## config.mk

```make
export PLATFORM = asap7
export DESIGN_NAME = wb_arb_ctrl_flat
export DESIGN_NICKNAME = d
export VERILOG_FILES = /design/src/rtl/wb_pkg.sv /design/src/rtl/wb_arb_ctrl_if.sv /design/src/rtl/wb_ch_fifo.sv /design/src/rtl/wb_arb_ctrl.sv /design/src/flat_wrapper.sv
export SDC_FILE = /design/constraint.sdc
export NUM_CORES = 1
export LEC_CHECK = 0
export BUFFER_PORTS_ARGS = -buffer_cell BUFx4_ASAP7_75t_R
export CAP_MARGIN = 20
export CORE_ASPECT_RATIO = 0.8
export CORE_MARGIN = 1.5
export CORE_UTILIZATION = 59
export CORNER = BC
export CTS_CLUSTER_SIZE = 12
export DETAILED_ROUTE_END_ITERATION = 12
export PLACE_DENSITY_LB_ADDON = 0.1
export SYNTH_ARGS = -nofsm -noshare
export SYNTH_HDL_FRONTEND = slang
export SYNTH_SLANG_ARGS = --single-unit
```

## constraint.sdc

```tcl
# times in ps, capacitances in fF
create_clock -name cpu_clk -period 210 [get_ports cpu_clk]
set_input_delay 10.5 -clock cpu_clk [delete_from_list [all_inputs] [get_ports cpu_clk]]
set_output_delay 10.5 -clock cpu_clk [all_outputs]
set_load 1 [all_outputs]
```

## src/rtl/wb_pkg.sv

```systemverilog
// Shared constants for the write-back controller: arbitration modes and default widths.
package wb_pkg;
   localparam int ARB_FIXED      = 0;
   localparam int ARB_RR         = 1;

   localparam int DEF_NUM_CH     = 3;
   localparam int DEF_DATA_WIDTH = 32;
   localparam int DEF_ADDR_WIDTH = 5;
   localparam int DEF_FIFO_DEPTH = 2;

   // Index width that stays legal for a single-element range.
   function automatic int idx_w(input int n);
      return (n > 1) ? $clog2(n) : 1;
   endfunction
endpackage

```

## src/rtl/wb_arb_ctrl_if.sv

```systemverilog
// Producer-side handshake and GPR write-port bundle of the write-back controller.
interface wb_arb_ctrl_if
   import wb_pkg::*;
#(
   parameter int NUM_CH     = DEF_NUM_CH,
   parameter int DATA_WIDTH = DEF_DATA_WIDTH,
   parameter int ADDR_WIDTH = DEF_ADDR_WIDTH
);
   logic [NUM_CH-1:0]            ch_valid;
   logic [NUM_CH-1:0]            ch_ready;
   logic [NUM_CH*DATA_WIDTH-1:0] ch_data;
   logic [NUM_CH*ADDR_WIDTH-1:0] ch_rd;
   logic                         wr_valid_wb;
   logic [ADDR_WIDTH-1:0]        wr_addr_wb;
   logic [DATA_WIDTH-1:0]        wr_data_wb;
   logic [2**ADDR_WIDTH-1:0]     pending_rd_mask;
   logic                         wb_idle;

   modport master (
      output ch_valid, ch_data, ch_rd,
      input  ch_ready, wr_valid_wb, wr_addr_wb, wr_data_wb, pending_rd_mask, wb_idle
   );

   modport slave (
      input  ch_valid, ch_data, ch_rd,
      output ch_ready, wr_valid_wb, wr_addr_wb, wr_data_wb, pending_rd_mask, wb_idle
   );
endinterface

```

## src/rtl/wb_ch_fifo.sv

```systemverilog
// Per-channel synchronous FIFO; also exposes each slot's tag bits so the owner can
// build an occupancy-based mask without reaching into the storage.
module wb_ch_fifo #(
   parameter int WIDTH = 37,
   parameter int DEPTH = 2,
   parameter int TAG_W = 5
) (
   input  logic                          clk,
   input  logic                          rst,
   input  logic                          push,
   input  logic                          pop,
   input  logic [WIDTH-1:0]              din,
   output logic [WIDTH-1:0]              dout,
   output logic                          full,
   output logic                          empty,
   output logic [$clog2(DEPTH):0]        count,
   output logic [DEPTH-1:0]              slot_vld,
   output logic [DEPTH-1:0][TAG_W-1:0]   slot_tag
);
   localparam int PW = $clog2(DEPTH);

   logic [DEPTH-1:0][WIDTH-1:0] mem;
   logic [PW-1:0]               wr_ptr, rd_ptr, off;
   logic                        do_push, do_pop;

   // A full FIFO refuses a push even when it pops in the same cycle.
   assign full    = (count == (PW+1)'(DEPTH));
   assign empty   = (count == '0);
   assign do_push = push && !full;
   assign do_pop  = pop && !empty;
   assign dout    = mem[rd_ptr];

   always_comb begin
      off      = '0;
      slot_vld = '0;
      slot_tag = '0;
      for (int j = 0; j < DEPTH; j++) begin
         off         = PW'(j) - rd_ptr;
         slot_vld[j] = ({1'b0, off} < count);
         slot_tag[j] = mem[j][WIDTH-1 -: TAG_W];
      end
   end

   always_ff @(posedge clk) begin
      if (rst) begin
         wr_ptr <= '0;
         rd_ptr <= '0;
         count  <= '0;
      end else begin
         if (do_push) begin
            mem[wr_ptr] <= din;
            wr_ptr      <= wr_ptr + 1'b1;
         end
         if (do_pop)
            rd_ptr <= rd_ptr + 1'b1;
         case ({do_push, do_pop})
            2'b10:   count <= count + 1'b1;
            2'b01:   count <= count - 1'b1;
            default: count <= count;
         endcase
      end
   end
endmodule

```

## src/rtl/wb_arb_ctrl.sv

```systemverilog
// Write-back controller: per-producer FIFOs, one-write-per-cycle arbiter onto a
// registered GPR port, and a pending-destination mask for hazard stalls.
module wb_arb_ctrl
   import wb_pkg::*;
#(
   parameter int NUM_CH     = DEF_NUM_CH,
   parameter int DATA_WIDTH = DEF_DATA_WIDTH,
   parameter int ADDR_WIDTH = DEF_ADDR_WIDTH,
   parameter int FIFO_DEPTH = DEF_FIFO_DEPTH,
   parameter int ARB_MODE   = ARB_FIXED
) (
   input  logic          cpu_clk,
   input  logic          cpu_rst,
   wb_arb_ctrl_if.slave  bus
);
   localparam int EW   = ADDR_WIDTH + DATA_WIDTH;
   localparam int CHW  = idx_w(NUM_CH);
   localparam int CNTW = $clog2(FIFO_DEPTH) + 1;
   localparam int NREG = 2**ADDR_WIDTH;

   logic [NUM_CH-1:0]                                full, empty, push, pop;
   logic [NUM_CH-1:0][CNTW-1:0]                      count;
   logic [NUM_CH-1:0][EW-1:0]                        head;
   logic [NUM_CH-1:0][FIFO_DEPTH-1:0]                slot_vld;
   logic [NUM_CH-1:0][FIFO_DEPTH-1:0][ADDR_WIDTH-1:0] slot_tag;

   logic [CHW-1:0]        rr_ptr, gnt_idx, cand;
   logic                  gnt_vld;
   logic                  wr_valid;
   logic [ADDR_WIDTH-1:0] wr_addr;
   logic [DATA_WIDTH-1:0] wr_data;
   logic [NREG-1:0]       mask;

   assign bus.ch_ready = ~full;

   for (genvar c = 0; c < NUM_CH; c++) begin : g_ch
      logic [ADDR_WIDTH-1:0] rd;
      assign rd = bus.ch_rd[c*ADDR_WIDTH +: ADDR_WIDTH];
      // Writes to x0 are swallowed here so they never occupy a slot or the mask.
      assign push[c] = bus.ch_valid[c] && (rd != '0);

      wb_ch_fifo #(.WIDTH(EW), .DEPTH(FIFO_DEPTH), .TAG_W(ADDR_WIDTH)) u_fifo (
         .clk      (cpu_clk),
         .rst      (cpu_rst),
         .push     (push[c]),
         .pop      (pop[c]),
         .din      ({rd, bus.ch_data[c*DATA_WIDTH +: DATA_WIDTH]}),
         .dout     (head[c]),
         .full     (full[c]),
         .empty    (empty[c]),
         .count    (count[c]),
         .slot_vld (slot_vld[c]),
         .slot_tag (slot_tag[c])
      );
   end

   // rr_ptr stays at zero in fixed mode, so one search loop serves both modes.
   always_comb begin
      gnt_vld = 1'b0;
      gnt_idx = '0;
      cand    = '0;
      for (int k = 0; k < NUM_CH; k++) begin
         cand = CHW'((int'(rr_ptr) + k) % NUM_CH);
         if (!gnt_vld && !empty[cand]) begin
            gnt_vld = 1'b1;
            gnt_idx = cand;
         end
      end
   end

   always_comb begin
      pop = '0;
      if (gnt_vld)
         pop[gnt_idx] = 1'b1;
   end

   always_ff @(posedge cpu_clk) begin
      if (cpu_rst) begin
         rr_ptr   <= '0;
         wr_valid <= 1'b0;
         wr_addr  <= '0;
         wr_data  <= '0;
      end else begin
         wr_valid <= gnt_vld;
         if (gnt_vld) begin
            {wr_addr, wr_data} <= head[gnt_idx];
            if (ARB_MODE == ARB_RR)
               rr_ptr <= (gnt_idx == CHW'(NUM_CH-1)) ? '0 : gnt_idx + 1'b1;
         end
      end
   end

   always_comb begin
      mask = '0;
      for (int c = 0; c < NUM_CH; c++)
         for (int j = 0; j < FIFO_DEPTH; j++)
            if (slot_vld[c][j])
               mask[slot_tag[c][j]] = 1'b1;
      if (wr_valid)
         mask[wr_addr] = 1'b1;
      mask[0] = 1'b0;
   end

   assign bus.wr_valid_wb     = wr_valid;
   assign bus.wr_addr_wb      = wr_addr;
   assign bus.wr_data_wb      = wr_data;
   assign bus.pending_rd_mask = mask;
   assign bus.wb_idle         = (count == '0) && !wr_valid;
endmodule
```

## src/flat_wrapper.sv

```systemverilog
// flat-port wrapper written by rule: the top's interface ports become plain ports
module wb_arb_ctrl_flat import wb_pkg::*;
#(
   parameter int NUM_CH     = DEF_NUM_CH,
   parameter int DATA_WIDTH = DEF_DATA_WIDTH,
   parameter int ADDR_WIDTH = DEF_ADDR_WIDTH,
   parameter int FIFO_DEPTH = DEF_FIFO_DEPTH,
   parameter int ARB_MODE   = ARB_FIXED
)
  (cpu_clk, cpu_rst, bus_ch_valid, bus_ch_data, bus_ch_rd, bus_ch_ready, bus_wr_valid_wb, bus_wr_addr_wb, bus_wr_data_wb, bus_pending_rd_mask, bus_wb_idle);
  wb_arb_ctrl_if #(.NUM_CH(NUM_CH), .DATA_WIDTH(DATA_WIDTH), .ADDR_WIDTH(ADDR_WIDTH)) bus_i ();
  input  logic cpu_clk;
  input  logic cpu_rst;
  input wire logic [$bits(bus_i.ch_valid)-1:0] bus_ch_valid;
  input wire logic [$bits(bus_i.ch_data)-1:0] bus_ch_data;
  input wire logic [$bits(bus_i.ch_rd)-1:0] bus_ch_rd;
  output wire logic [$bits(bus_i.ch_ready)-1:0] bus_ch_ready;
  output wire logic [$bits(bus_i.wr_valid_wb)-1:0] bus_wr_valid_wb;
  output wire logic [$bits(bus_i.wr_addr_wb)-1:0] bus_wr_addr_wb;
  output wire logic [$bits(bus_i.wr_data_wb)-1:0] bus_wr_data_wb;
  output wire logic [$bits(bus_i.pending_rd_mask)-1:0] bus_pending_rd_mask;
  output wire logic [$bits(bus_i.wb_idle)-1:0] bus_wb_idle;
  assign bus_i.ch_valid = bus_ch_valid;
  assign bus_i.ch_data = bus_ch_data;
  assign bus_i.ch_rd = bus_ch_rd;
  assign bus_ch_ready = bus_i.ch_ready;
  assign bus_wr_valid_wb = bus_i.wr_valid_wb;
  assign bus_wr_addr_wb = bus_i.wr_addr_wb;
  assign bus_wr_data_wb = bus_i.wr_data_wb;
  assign bus_pending_rd_mask = bus_i.pending_rd_mask;
  assign bus_wb_idle = bus_i.wb_idle;
  wb_arb_ctrl #(.NUM_CH(NUM_CH), .DATA_WIDTH(DATA_WIDTH), .ADDR_WIDTH(ADDR_WIDTH), .FIFO_DEPTH(FIFO_DEPTH), .ARB_MODE(ARB_MODE)) u_core (.cpu_clk(cpu_clk), .cpu_rst(cpu_rst), .bus(bus_i));
endmodule
```

-- After elaboration in Yosys (flattened, before gate mapping)
Index checks and enable logic that the tools add are counted.
- bits in registers: 272
- input bits: 116
- output and inout bits: 74
- logic and storage cells: 177
- add/sub/neg operators: 18
- order comparisons: 31
- eq/ne operators: 9
- muxes and demuxes: 49
- bitwise gates (word level): 8
- reductions and logical operators: 44
- operators by type and width (cell ; number):
    two-way mux 37 bit ; 10
    two-way mux 32 bit ; 7
    bitwise mux 74 bit ; 3
    OR 32 bit ; 6
    demux 37 bit (select 1 bit) ; 3
    binary-select mux 37 bit (select 2 bit) ; 1
    less-than comparator 5 x 6 -> 1 bit, second input constant ; 7
    demux 1 bit (select 5 bit) ; 7
    greater-or-equal comparator 5 x 1 -> 1 bit, second input constant ; 7
    logical AND 1 bit ; 23
    nonzero test 5 bit ; 3
    == test 2 bit, second input constant ; 6
    less-than comparator 1 x 2 -> 1 bit ; 6
    less-than comparator 1 x 2 -> 1 bit, second input constant ; 6
    two-way mux 1 bit ; 12
    one-hot mux 2 bit (2 select lines) ; 3
    zero test 1 bit ; 8
    adder 1 bit, second input constant ; 6
    adder 2 x 1 -> 2 bit, second input constant ; 3
    == test 2 x 1 -> 1 bit, second input constant ; 3
    zero test 2 bit ; 3
    zero test 6 bit ; 1
    AND reduction 2 bit ; 3
    nonzero test 2 bit ; 3
    other kinds (10) ; 19

-- Depth between registers and ports, before layout
Gate-level depths: netlist of the first run.
- depth after elaboration: 17
- depth in mapped cells: 9
- depth with buffers taken out: 5

-- Modules after synthesis
From an unflattened synthesis of the first run, not the netlist that was laid out.
- cell total of the unflattened synthesis: 1783
- area total of the unflattened synthesis: 218.350 µm²
- by module, submodules not included (module ; instances ; cells an instance ; area each (µm²) ; seq. area each (µm²)):
    wb_ch_fifo ; 3 ; 412 ; 52.925 ; 22.745
    wb_arb_ctrl ; 1 ; 547 ; 59.574 ; 11.081

-- Worst setup path after synthesis of the first run
No wires, ideal clock.
- kind: register to register
- start point: register u_core.g_ch[1].u_fifo.count[0]
- end point: register u_core.wr_addr[3] (netlist: u_core.bus.wr_addr_wb[3])
- library setup time: 10.1 ps
- data arrival time: 182.9 ps
- required time: 199.9 ps
- path slack: 17.0 ps
- stages on the path, launching flop included: 7
- path buffers: 1
- period minus slack after synthesis: 193.0 ps
- cell sequence: DFFHQNx1 > NAND2x1 > AND2x4 > BUFx6f > OA211x2 > OR3x1 > OA211x2
- cells in the longest elaborated chain, start to end: 9
- elaborated cells on any way between the ends: 11
- classes of those cells: mux (6); reduce/logical (5)
- RTL lines (what ; line ; RTL):
    from (decl) ; wb_ch_fifo.sv:16 ; output logic [$clog2(DEPTH):0] count,
    from (signal assigned) ; wb_ch_fifo.sv:57 ; 2'b10: count <= count + 1'b1;
    from (signal assigned) ; wb_ch_fifo.sv:58 ; 2'b01: count <= count - 1'b1;
    from (signal assigned) ; wb_ch_fifo.sv:59 ; default: count <= count;
    zero test 2 bit (*) ; wb_ch_fifo.sv:28 ; assign empty = (count == '0);
    zero test 1 bit (*) ; wb_arb_ctrl.sv:64 ; if (!gnt_vld && !empty[cand]) begin
    logical AND 1 bit (*) ; wb_arb_ctrl.sv:64 ;
    two-way mux 1 bit ; wb_arb_ctrl.sv:64 ;
    zero test 1 bit ; wb_arb_ctrl.sv:64 ;
    logical AND 1 bit ; wb_arb_ctrl.sv:64 ;
    two-way mux 2 bit ; wb_arb_ctrl.sv:64 ;
    binary-select mux 37 bit (select 2 bit) ; wb_arb_ctrl.sv:86 ; {wr_addr, wr_data} <= head[gnt_idx];
    two-way mux 37 bit (implied by the code) ; wb_arb_ctrl.sv:86 ;
    to (signal assigned) ; wb_arb_ctrl.sv:86 ;
    to (decl) ; wb_arb_ctrl.sv:30 ; logic [ADDR_WIDTH-1:0] wr_addr;
Mark *: on every way between the ends. The rest lies on a longest branch, timed or not. The select of a mux whose other input is x is not followed.
A chain may end at the register's enable or synchronous reset.

-- Final worst setup path of the first run
- start point: register u_core.g_ch[2].u_fifo.count[1]
- end point: output port bus_pending_rd_mask[2]
- cells in the longest elaborated chain, start to end: 6
- elaborated cells on any way between the ends: 7
- classes of those cells: order compare (2); mux (3); bitwise (2)
- RTL lines (what ; line ; RTL):
    from (decl) ; wb_ch_fifo.sv:16 ;
    from (signal assigned) ; wb_ch_fifo.sv:57 ;
    from (signal assigned) ; wb_ch_fifo.sv:58 ;
    from (signal assigned) ; wb_ch_fifo.sv:59 ;
    less-than comparator 1 x 2 -> 1 bit ; wb_ch_fifo.sv:39 ; slot_vld[j] = ({1'b0, off} < count);
    two-way mux 32 bit ; wb_arb_ctrl.sv:97 ; if (slot_vld[c][j])
    OR 32 bit (no source line) ; -- ;
    two-way mux 32 bit (*) ; wb_arb_ctrl.sv:97 ;
    OR 32 bit (no source line) ; -- ;
    two-way mux 32 bit (*) ; wb_arb_ctrl.sv:99 ; if (wr_valid)
    to (decl) ; flat_wrapper.sv:21 ; output wire logic [$bits(bus_i.pending_rd_mask)-1:0] bus_pending_rd_mask;
Mark *: on every way between the ends. The rest lies on a longest branch, timed or not.

==> results of run 1 <==
## per-layer routing
metal | vias up | share of wire (%) | track usage (%)
M1 | 7147 | - | -
M2 | 10100 | 35 | 35.5
M3 | 1839 | 45 | 25.6
M4 | 270 | 16 | 6.22
M5 | 24 | 3.2 | 2.69
M6 | 0 | 0.54 | 0.569
M7 | - | 0 | 0
## kinds of logic (layout without fill, tap and decap cells)
group                     after synthesis  count (layout)  synth area share [%]
AOI/OAI and AO/OA                     522             522                  27.5
xor gates and xnor gates                8               8                 0.619
buffers and inverters                 266            1069                  9.89
DFF                                   272             272                  38.2
other                                   1               1                0.0211
and+or+nand+nor                       554             555                  23.8
## worst paths after layout
kind	from	endpoint	slack, ps
max reg2reg	u_core.g_ch[0].u_fifo.count[1]	u_core.g_ch[0].u_fifo.mem[43]	-5
max	u_core.g_ch[2].u_fifo.count[1]	bus_pending_rd_mask[2]	-61
min reg2reg	u_core.bus.wr_data_wb[22]	u_core.bus.wr_data_wb[22]	47
min	bus_ch_data[81]	u_core.g_ch[2].u_fifo.mem[17]	3
## power breakdown
part | switching, mW | internal, mW
Clock | 0.719 | 0.851
Combinational | 1.76 | 2.23
Sequential | 0.539 | 3.04
## cells in the mapped netlist (all sizes together)
master	instances	area share [%]
XNOR2	8	0.62
AO222	5	0.42
NOR2	224	9.4
INV	151	3.2
DFFHQN	272	38
OA211	85	4.8
AO21	276	13
OR2	10	0.42
TIELO	1	0.021
OR3	28	1.2
OAI21	11	0.62
AO22	75	4.7
AND3	81	3.5
OA21	5	0.25
AOI21	25	1.4
AND4	10	0.49
BUF	115	6.7
OR4	23	1.1
NAND2	89	3.8
AO221	24	1.7
AND2	85	3.6
OR5	3	0.17
AO32	16	0.90
NAND3	1	0.077
## area by class of cell
| cell class | instances | area [um^2] |
|---|---|---|
| clock buffer | 54 | 7.39 |
| clock inverter | 2 | 0.146 |
| fill | 1437 | 64.4 |
| inverter | 151 | 6.75 |
| multi-input combinational | 1085 | 110 |
| sequential | 272 | 79.4 |
| tap | 122 | 3.56 |
| tie | 1 | 0.0437 |
| timing repair buffer | 862 | 72.7 |
## timing repair
item,in CTS,in global routing
hold buffers,394,185
pin swaps,30,18
cloned,0,3
endpoints found under the setup margin,32,68
resized for setup,76,29
hold endpoints to repair,231,99
setup buffers,20,10
## flip-flops by register name, summed over array words and instances, names as in the netlist
signal,cells
u_core.g_ch.u_fifo.slot_tag,30
u_core.g_ch.u_fifo.rd_ptr,3
u_core.bus.wr_addr_wb,5
u_core.bus.wr_data_wb,32
u_core.g_ch.u_fifo.wr_ptr,3
u_core.bus.wr_valid_wb,1
u_core.g_ch.u_fifo.mem,192
u_core.g_ch.u_fifo.count,6
## through the flow
stage               instance area [um^2]  setup slack (ps)
finish                               280             -60.5
global route                         280             -68.1
detailed placement                   223              5.60
global placement                     223              7.28
CTS                                  263             -61.5
floorplan                            207              17.0
## cells in the final DEF (no fill, tap or decap), drive strengths merged, types with 28 or more instances in the layout
cell type / n
DFFHQN: 272
BUF: 916
NAND2: 89
AO21: 276
NOR2: 224
AND3: 81
AO22: 75
INV: 153
OA211: 85
OR3: 28
AND2: 86
## tightest hold or removal path, cell delays in order
cell and delay, ps:
BUFx2 10, BUFx2 12, BUFx2 12, BUFx4 17
BUFx2 14, AO21x2 17
==> flow_metrics.env, run 1 <==
export IMPL_violations="negative setup slack"
export IMPL_timing_final_crit_share_pct=129
export IMPL_area_delta_synth_final_pct=34.9
export IMPL_dp_cells=1882
export IMPL_grt_max_degree=58
export IMPL_finalNonFillerCells=2549
export IMPL_drv_cap=0
export IMPL_crit_cells=6
export IMPL_final_max_slew_violation_count=0
export IMPL_synth_cell_type_count=33
export IMPL_setup_violations=62
export IMPL_vias_per_cell=7.60
export IMPL_reg2reg_depth=9
export IMPL_startpoint_type="register"
export IMPL_whs_ps=3.05
export IMPL_remaining_drc_errors=0
export IMPL_tightestPinTransition_ps=105
export IMPL_die_area_um2=474
export IMPL_ant_nets=0
export IMPL_clockBufferDepth=3
export IMPL_hold_class="in2reg"
export IMPL_cp_required_ps=200
export IMPL_grt_pass1_vias=16000
export IMPL_cts_sinks=272
export IMPL_synth_seq_area_share_pct=38.2
export IMPL_final_nets=2520
export IMPL_clkLatencyLatePin_ps=79
export IMPL_die_w_um=24.0
export IMPL_syn_nets=1739
export IMPL_coreArea_um2=344
export IMPL_cp_end_kind="primary output"
export IMPL_rows=61
export IMPL_ioPinCount=190
export IMPL_synthCells=1623
export IMPL_rsz0062_at_grt="yes"
export IMPL_slew_headroom_pct=67.1
export IMPL_root_buffer="BUFx4"
export IMPL_grt_pass1_wl_mm=8.79
export IMPL_ctsHtreeMaxLevel=1
export IMPL_dpl_hpwl_mm=3.93
export IMPL_diodes=0
export IMPL_dr_pass1_iters=5
export IMPL_cp_slowest_cell="DFFHQNx2"
export IMPL_drive_gt1_share_pct=54.5
export IMPL_ys_ff_latch=272
export IMPL_cpPeakStageDelay_ps=49
export IMPL_wire_per_inst_um=2.53
export IMPL_numCtsBuffers=31
export IMPL_crit_path_cell_trace="INVx2 -> AO21x2 -> AND3x4 -> AO222x2 -> OR4x1 -> BUFx4f"
export IMPL_gp_congestion=0.708
export IMPL_drt_iter0_drc=620
export IMPL_cts_tree="built"
export IMPL_syn_avg_cell_area_um2=0.128
export IMPL_grt_overflow_total=0
export IMPL_setup_ws_ps=-60.5
export IMPL_port_buffer_count=188
export IMPL_fin_skew_ps=6.95
export IMPL_vdd_ir_drop_max_mv=16.0
export IMPL_cp_arrival_ps=260
export IMPL_period_needed_ps=271
export IMPL_min_path_cells=6
export IMPL_finalHoldViolCount=0
export IMPL_finish_utilization_pct=81.3
export IMPL_yosys_warnings=1
export IMPL_timing_critical_path_buf_inv=2
export IMPL_path_delay_family="compound AO/OA/AOI/OAI gates"
export IMPL_fmax_mhz=3700
export IMPL_p_per_area_mw_per_mm2=32700
export IMPL_path_class="reg2out"
export IMPL_via_count=19400
export IMPL_die_h_um=19.8
export IMPL_critPathMaxFanout=8
export IMPL_syn_area_um2=207
export IMPL_routed_wl_m3_mm=2.91
export IMPL_p_total_mw=9.13
export IMPL_initial_utilization_pct=60.3
export IMPL_finalSetupTns_ps=-1804
export IMPL_wl_m2_mm=2.25
export IMPL_grt_usage_pct=14.3
export IMPL_wl_m4_mm=1.04
export IMPL_p_leak_nw=185
export IMPL_status="finished, violations left"
export IMPL_clk_pin_slew_ps=13
export IMPL_wl_mm=6.44
Note: power is estimated with default switching activity, not from simulation.
==> run 2, diff against run 1 <==
ABC_AREA = 1   (was default)
CORE_UTILIZATION = 60   (was 59)
==> run 2 against run 1 <==
Net effect: the run still ends with negative setup slack unresolved; clock-buffer cell count shrank 25; sequential cell count is the same; combinational power grew 61%; sequential share of layout area shrank 2.8 points; non-clock buffer count shrank 47; power grew 35%; clock power grew 20%; register-to-register slack lost 11 ps; first-iteration DRC count shrank 37%; utilization grew 0.75 points; highest routed layer is now M5.
==> flow_metrics.env, run 2 <==
export IMPL_synth_compound_area_share_pct=26.7
export IMPL_yosys_area_share_simple_pct=30.2
export IMPL_use_m2_pct=32.8
export IMPL_synthCells=1975
export IMPL_cpPeakStageDelay_ps=39
export IMPL_dr_pass1_iters=5
export IMPL_tightestPinTransition_ps=152
export IMPL_coreArea_um2=378
export IMPL_yosysMostFrequentCell="NAND2x1"
export IMPL_startpoint_type="register"
export IMPL_dpl_hpwl_mm=4.35
export IMPL_yosysTopAreaCellShare_pct=34.3
export IMPL_grt_pass1_vias=18800
export IMPL_cts_tree="built"
export IMPL_path_common_cell="NAND2x1"
export IMPL_path_delay_family="simple AND/OR/NAND/NOR gates"
export IMPL_ctsHtreeMaxLevel=1
export IMPL_regMostFlops="u_core.g_ch.u_fifo.mem"
export IMPL_grt_max_degree=64
export IMPL_cp_slowest_cell="DFFHQNx1"
export IMPL_synth_seq_area_share_pct=34.3
export IMPL_regArea_um2=79.5
export IMPL_clkLatencyLatePin_ps=73
export IMPL_wire_per_inst_um=2.35
export IMPL_clk_pin_slew_ps=10
export IMPL_die_area_um2=512
export IMPL_drv_cap=0
export IMPL_root_buffer="BUFx8"
export IMPL_grt_most_used_layer="M2"
export IMPL_crit_path_cell_trace="BUFx3 -> OAI21x1 -> AND3x1 -> BUFx6f -> NAND2x2 -> NAND2x1 -> NOR2x1 -> NAND2x1 -> BUFx4f"
export IMPL_rsz0062_at_grt="yes"
export IMPL_violations="negative setup slack"
export IMPL_timing_final_crit_share_pct=125
export IMPL_clockBufferDepth=3
export IMPL_wl_mm=6.67
export IMPL_largest_reg_flops=192
export IMPL_yosys_warnings=1
export IMPL_diodes=0
export IMPL_p_per_area_mw_per_mm2=39700
export IMPL_hold_class="in2reg"
export IMPL_rows=64
export IMPL_async_flop_share_pct=0
export IMPL_ant_nets=0
export IMPL_via_count=20400
export IMPL_cp_required_ps=200
export IMPL_cp_end_kind="primary output"
export IMPL_vias_per_cell=7.19
export IMPL_p_leak_nw=198
export IMPL_synth_xor_xnor_area_share_pct=0.139
export IMPL_synth_comb_area_leader="simple AND/OR/NAND/NOR gates"
export IMPL_final_common_cell="BUFx2"
export IMPL_fillers=1611
export IMPL_syn_nets=2091
export IMPL_numCtsBuffers=26
export IMPL_timing_critical_path_buf_inv=3
export IMPL_setup_violations=70
export IMPL_syn_avg_cell_area_um2=0.117
export IMPL_vdd_ir_drop_max_mv=29.1
export IMPL_grtUsagem3_pct=31.9
export IMPL_drive_gt1_share_pct=41.1
export IMPL_period_needed_ps=262
export IMPL_ioPinCount=190
export IMPL_synthTopCellsByArea="DFFHQNx1 34%, NAND2x1 13%, NOR2x1 9.2%"
export IMPL_whs_ps=2.15
export IMPL_final_max_slew_violation_count=0
export IMPL_final_cell_mix="495 x BUFx2, 299 x NAND2x1, 262 x DFFHQNx1, 232 x INVx1, 231 x NOR2x1"
export IMPL_setup_ws_ps=-51.9
export IMPL_drt_iter0_drc=391
export IMPL_remaining_drc_errors=0
export IMPL_die_h_um=20.5
export IMPL_grt_m4_usage_pct=3.91
export IMPL_ys_ff_latch=272
export IMPL_cp_arrival_ps=251
export IMPL_final_nets=2822
export IMPL_grt_usage_pct=14.9
export IMPL_grt_overflow_total=0
export IMPL_status="finished, violations left"
export IMPL_gp_congestion=0.627
export IMPL_synth_cell_type_count=29
export IMPL_finalHoldViolCount=0
export IMPL_multi_input_area_um2=136
export IMPL_path_class="reg2out"
export IMPL_ys_flop_type="DFFHQNx1"
export IMPL_initial_utilization_pct=61.1
export IMPL_slew_headroom_pct=52.4
export IMPL_syn_area_um2=231
export IMPL_port_buffer_count=188
export IMPL_fmax_mhz=3820
export IMPL_synth_largest_area_cell="DFFHQNx1"
export IMPL_synth_fa_ha_area_share_pct=0
export IMPL_fin_skew_ps=8.24
export IMPL_area_delta_synth_final_pct=34.2
export IMPL_cts_sinks=272
export IMPL_synth_commonest_cells="335 x NAND2x1, 272 x DFFHQNx1, 254 x INVx1"
export IMPL_die_w_um=24.9
export IMPL_critPathMaxFanout=8
export IMPL_finalSetupTns_ps=-1691
export IMPL_grt_pass1_wl_mm=9.89
[run 2: changes by cell type after synthesis, moves of 47 or more]
cell,previous run,this run
OA211x2,85,0
NAND2x1,89,335
AO21x1,131,178
INVx1,147,254
AO22x1,75,0
AND2x2,83,21
OAI21x1,11,160
AO21x2,145,10
OA21x2,5,123
[run 2: where the power goes]
group | switching (mW) | internal, mW | leakage [nW]
sequential | 0.576 | 3.43 | 42.3
combinational | 3.45 | 2.96 | 147
clock | 0.762 | 1.12 | 8.42
[run 2: layer usage]
metal  up-vias  wire [um]  part of all wire (%)
M1        7811          -                     -
M2       10900       2140                    32
M3        1497       3460                    52
M4         226        851                    13
M5           0        227                   3.4
M6           0          0                     0
M7           -          0                     0
[run 2: metrics by stage]
step | cell area, um^2 | power (mW) | instances | utilization [%] | setup slack [ps]
after floorplan | 231 | 8.43 | 1975 | - | 8.19
after detailed placement | 254 | 9.54 | 2262 | 67.3 | -0.0766
after global placement | 254 | 9.48 | 2262 | 67.3 | 3.22
after global routing | 310 | 12.6 | 2836 | 82.0 | -59.0
after CTS | 304 | 12.0 | 2787 | 80.4 | -48.1
final | 310 | 12.3 | 2836 | 82.0 | -51.9
[run 2: worst paths after layout]
| path | startpoint | endpoint | slack (ps) | cells after the start |
|---|---|---|---|---|
| hold / removal | bus_ch_rd[6] | u_core.g_ch[1].u_fifo.slot_tag[1] | 2 | 6 |
| hold reg to reg | u_core.g_ch[1].u_fifo.mem[49] | u_core.g_ch[1].u_fifo.mem[49] | 45 | 2 |
| setup reg to reg | u_core.g_ch[1].u_fifo.count[0] | u_core.g_ch[1].u_fifo.mem[53] | -16 | 8 |
| setup / recovery | u_core.g_ch[0].u_fifo.count[0] | bus_pending_rd_mask[19] | -52 | 9 |
[run 2: cells by family (layout without fill, tap and decap cells)]
kind of cell	after synthesis	after routing
and+or+nand+nor	756	758
AOI/OAI and AO/OA	573	573
buffers and inverters	371	1102
DFF	272	272
xor gates and xnor gates	2	2
other	1	1
[run 2: area by class of cell]
class	count	area share [%]
clock inverter	1	0.0235
clock buffer	29	2.70
inverter	257	3.76
tie	1	0.0141
sequential	272	25.6
tap	128	1.20
multi-input combinational	1333	44.0
timing repair buffer	815	22.7
[run 2: timing repair]
| item | CTS | global route |
|---|---|---|
| pin swaps | 62 | 50 |
| gates resized for setup | 112 | 55 |
| cloned | 1 | 4 |
| setup buffers | 29 | 20 |
| endpoints found under the setup margin | 33 | 147 |
| hold endpoints to repair | 244 | 22 |
| hold buffers | 465 | 27 |
[run 2: worst min-delay path, delay by kind of cell]
kind / cells / cell delay [ps]
buffers and inverters: 4 / 50
AO/OA/AOI/OAI: 1 / 13
AND/OR/NAND/NOR: 1 / 8
==> run 3, diff against run 2 <==
PLACE_DENSITY = 0.91   (was default)
PLACE_DENSITY_LB_ADDON = default   (was 0.1)
==> run 3 against run 2 <==
Net effect: the flow still finishes with violations (negative setup slack); cell count up 0.95%; maximum frequency down 1.5%; non-clock buffer count up 26; utilization up 0.84 points; die area unchanged; sequential cell count unchanged; power up 3.5%; clock skew up 3.2 ps; wire length up 25%; sequential share of layout area down 0.29 points; register-to-register slack about the same; worst hold slack worse by 1.7 ps; critical path type unchanged.
==> flow_metrics.env, run 3 (same netlist as run 2, synthesis figures left out) <==
export IMPL_die_w_um=24.9
export IMPL_setup_ws_ps=-55.8
export IMPL_cts_sinks=272
export IMPL_critPathMaxFanout=6
export IMPL_hold_class="in2reg"
export IMPL_crit_start="u_core.g_ch[0].u_fifo.count[1]"
export IMPL_clockBufferDepth=3
export IMPL_slew_headroom_pct=64.7
export IMPL_coreArea_um2=378
export IMPL_clkLatencyLatePin_ps=78
export IMPL_reg2reg_depth=10
export IMPL_drv_cap=0
export IMPL_hp_start="bus_ch_data[8]"
export IMPL_intPower_mw=7.57
export IMPL_ant_nets=0
export IMPL_initial_utilization_pct=61.1
export IMPL_p_total_mw=12.7
export IMPL_rsz0062_at_grt="yes"
export IMPL_ioPinCount=190
export IMPL_vdd_ir_drop_max_mv=21.8
export IMPL_final_cell_mix="504 x BUFx2, 316 x NAND2x1, 268 x DFFHQNx1, 239 x INVx1, 220 x NOR2x1"
export IMPL_regMostFlops="u_core.g_ch.u_fifo.mem"
export IMPL_vias_per_cell=7.95
export IMPL_cp_end_kind="primary output"
export IMPL_area_delta_synth_final_pct=35.6
export IMPL_p_per_area_mw_per_mm2=40700
export IMPL_startpoint_type="register"
export IMPL_die_h_um=20.5
export IMPL_grt_usage_pct=16.3
export IMPL_dr_pass1_iters=4
export IMPL_numCtsBuffers=26
export IMPL_period_needed_ps=266
export IMPL_root_buffer="BUFx8"
export IMPL_path_class="reg2out"
export IMPL_drive_gt1_share_pct=40.8
export IMPL_combPwrFrac_pct=52.9
export IMPL_final_max_slew_violation_count=0
export IMPL_gp_congestion=0.654
export IMPL_min_path_cells=7
export IMPL_violations="negative setup slack"
export IMPL_cp_arrival_ps=255
export IMPL_p_leak_nw=200
export IMPL_final_nets=2849
export IMPL_via_count=22800
export IMPL_cp_required_ps=200
export IMPL_cts_tree="built"
export IMPL_p_seq_share_pct=31.9
export IMPL_grt_pass1_wl_mm=10.8
export IMPL_final_common_cell="BUFx2"
export IMPL_dpl_hpwl_mm=4.36
export IMPL_finalHoldViolCount=0
export IMPL_fin_skew_ps=11.5
export IMPL_wl_mm=8.32
export IMPL_setup_violations=81
export IMPL_clk_pin_slew_ps=11
export IMPL_die_area_um2=512
export IMPL_drt_iter0_drc=547
export IMPL_grt_max_degree=64
export IMPL_rows=64
export IMPL_ctsHtreeMaxLevel=1
export IMPL_fmax_mhz=3760
export IMPL_largest_reg_flops=192
export IMPL_reg2reg_from="u_core.g_ch[2].u_fifo.count[1]"
export IMPL_fin_area_um2=313
export IMPL_fillers=1219
export IMPL_netSwitchingPower_mw=5.16
export IMPL_wire_per_inst_um=2.91
export IMPL_dp_cells=2258
export IMPL_port_buffer_count=188
export IMPL_tightestPinTransition_ps=113
export IMPL_status="finished, violations left"
export IMPL_grt_overflow_total=0
export IMPL_finalNonFillerCells=2863
export IMPL_clkPwrFrac_pct=15.2
export IMPL_grt_pass1_vias=20000
export IMPL_p_sw_share_pct=40.5
export IMPL_remaining_drc_errors=0
export IMPL_diodes=0
export IMPL_place_area_um2=254
export IMPL_timing_final_crit_share_pct=127
-- run 3: cell count changes in the layout (fill, tap and decap cells not counted), moves of 9 or more --
cell     change
NAND2x1     +17
NAND2x2     -17
INVx2       -12
NOR2x1      -11
NOR2x2      +11
BUFx2        +9
-- run 3: metal layers --
layer	share of wire (%)	wire (um)	global-route usage, %
M7	0.20	17	0.0108
M4	15	1230	4.75
M2	25	2080	31.9
M3	52	4310	36.0
M6	0.048	4	0
M5	8.1	677	6.35
-- run 3: cell type report --
type	count	area, um^2	share of cell area [%]
inverter	257	11.7	3.72
tap	128	3.73	1.19
tie	1	0.0437	0.0140
timing repair inverter	1	0.0729	0.0233
clock buffer	28	8.05	2.57
sequential	272	79.4	25.3
clock inverter	2	0.627	0.200
timing repair buffer	841	73.6	23.5
multi-input combinational	1333	136	43.4
-- run 3: critical path, stage by stage (launching register included) --
cell and delay, ps:
DFFHQNx1 41, BUFx3 19, OAI21x1 14, BUFx6f 18, NAND3x1 18, INVx2 16
AND2x2 20, NOR2x1 9, NAND2x1 9, BUFx4f 14
-- run 3: power by group through the flow --
| stage | Clock [mW] | Combinational, mW | Sequential, mW |
|---|---|---|---|
| final | 1.94 | 6.73 | 4.06 |
| after global routing | 1.97 | 6.84 | 4.08 |
| after CTS | 1.89 | 6.12 | 3.96 |
| after detailed placement | 0 | 5.50 | 4.01 |
| after global placement | 0 | 5.44 | 4.00 |
| after floorplan | 0 | 4.50 | 3.94 |
-- run 3: repair_timing --
item,CTS,global route
setup buffers,25,39
hold buffers,464,46
endpoints found under the hold margin,233,38
gates resized for setup,89,74
pin swaps,47,49
gates cloned,1,9
endpoints found under the setup margin,33,114
-- run 3: worst paths after layout --
path                                                      end  slack, ps
worst min-delay path             u_core.g_ch[0].u_fifo.mem[8]        0.5
worst max register to register  u_core.g_ch[2].u_fifo.mem[13]        -16
worst min register to register  u_core.g_ch[2].u_fifo.mem[12]         46
worst max-delay path                  bus_pending_rd_mask[17]        -56
-- run 3: stage by stage --
stage	setup TNS, ps	util, %	hold slack, ps	setup WS [ps]
5_1_grt	-2208	82.9	0.431	-60.2
3_5_place_dp	-29.9	67.3	29.1	-4.96
3_3_place_gp	0	67.3	28.9	0.127
2_1_floorplan	0	-	10.9	8.19
6_report	-1947	82.9	0.451	-55.8
4_1_cts	-1568	80.0	-35.7	-54.9
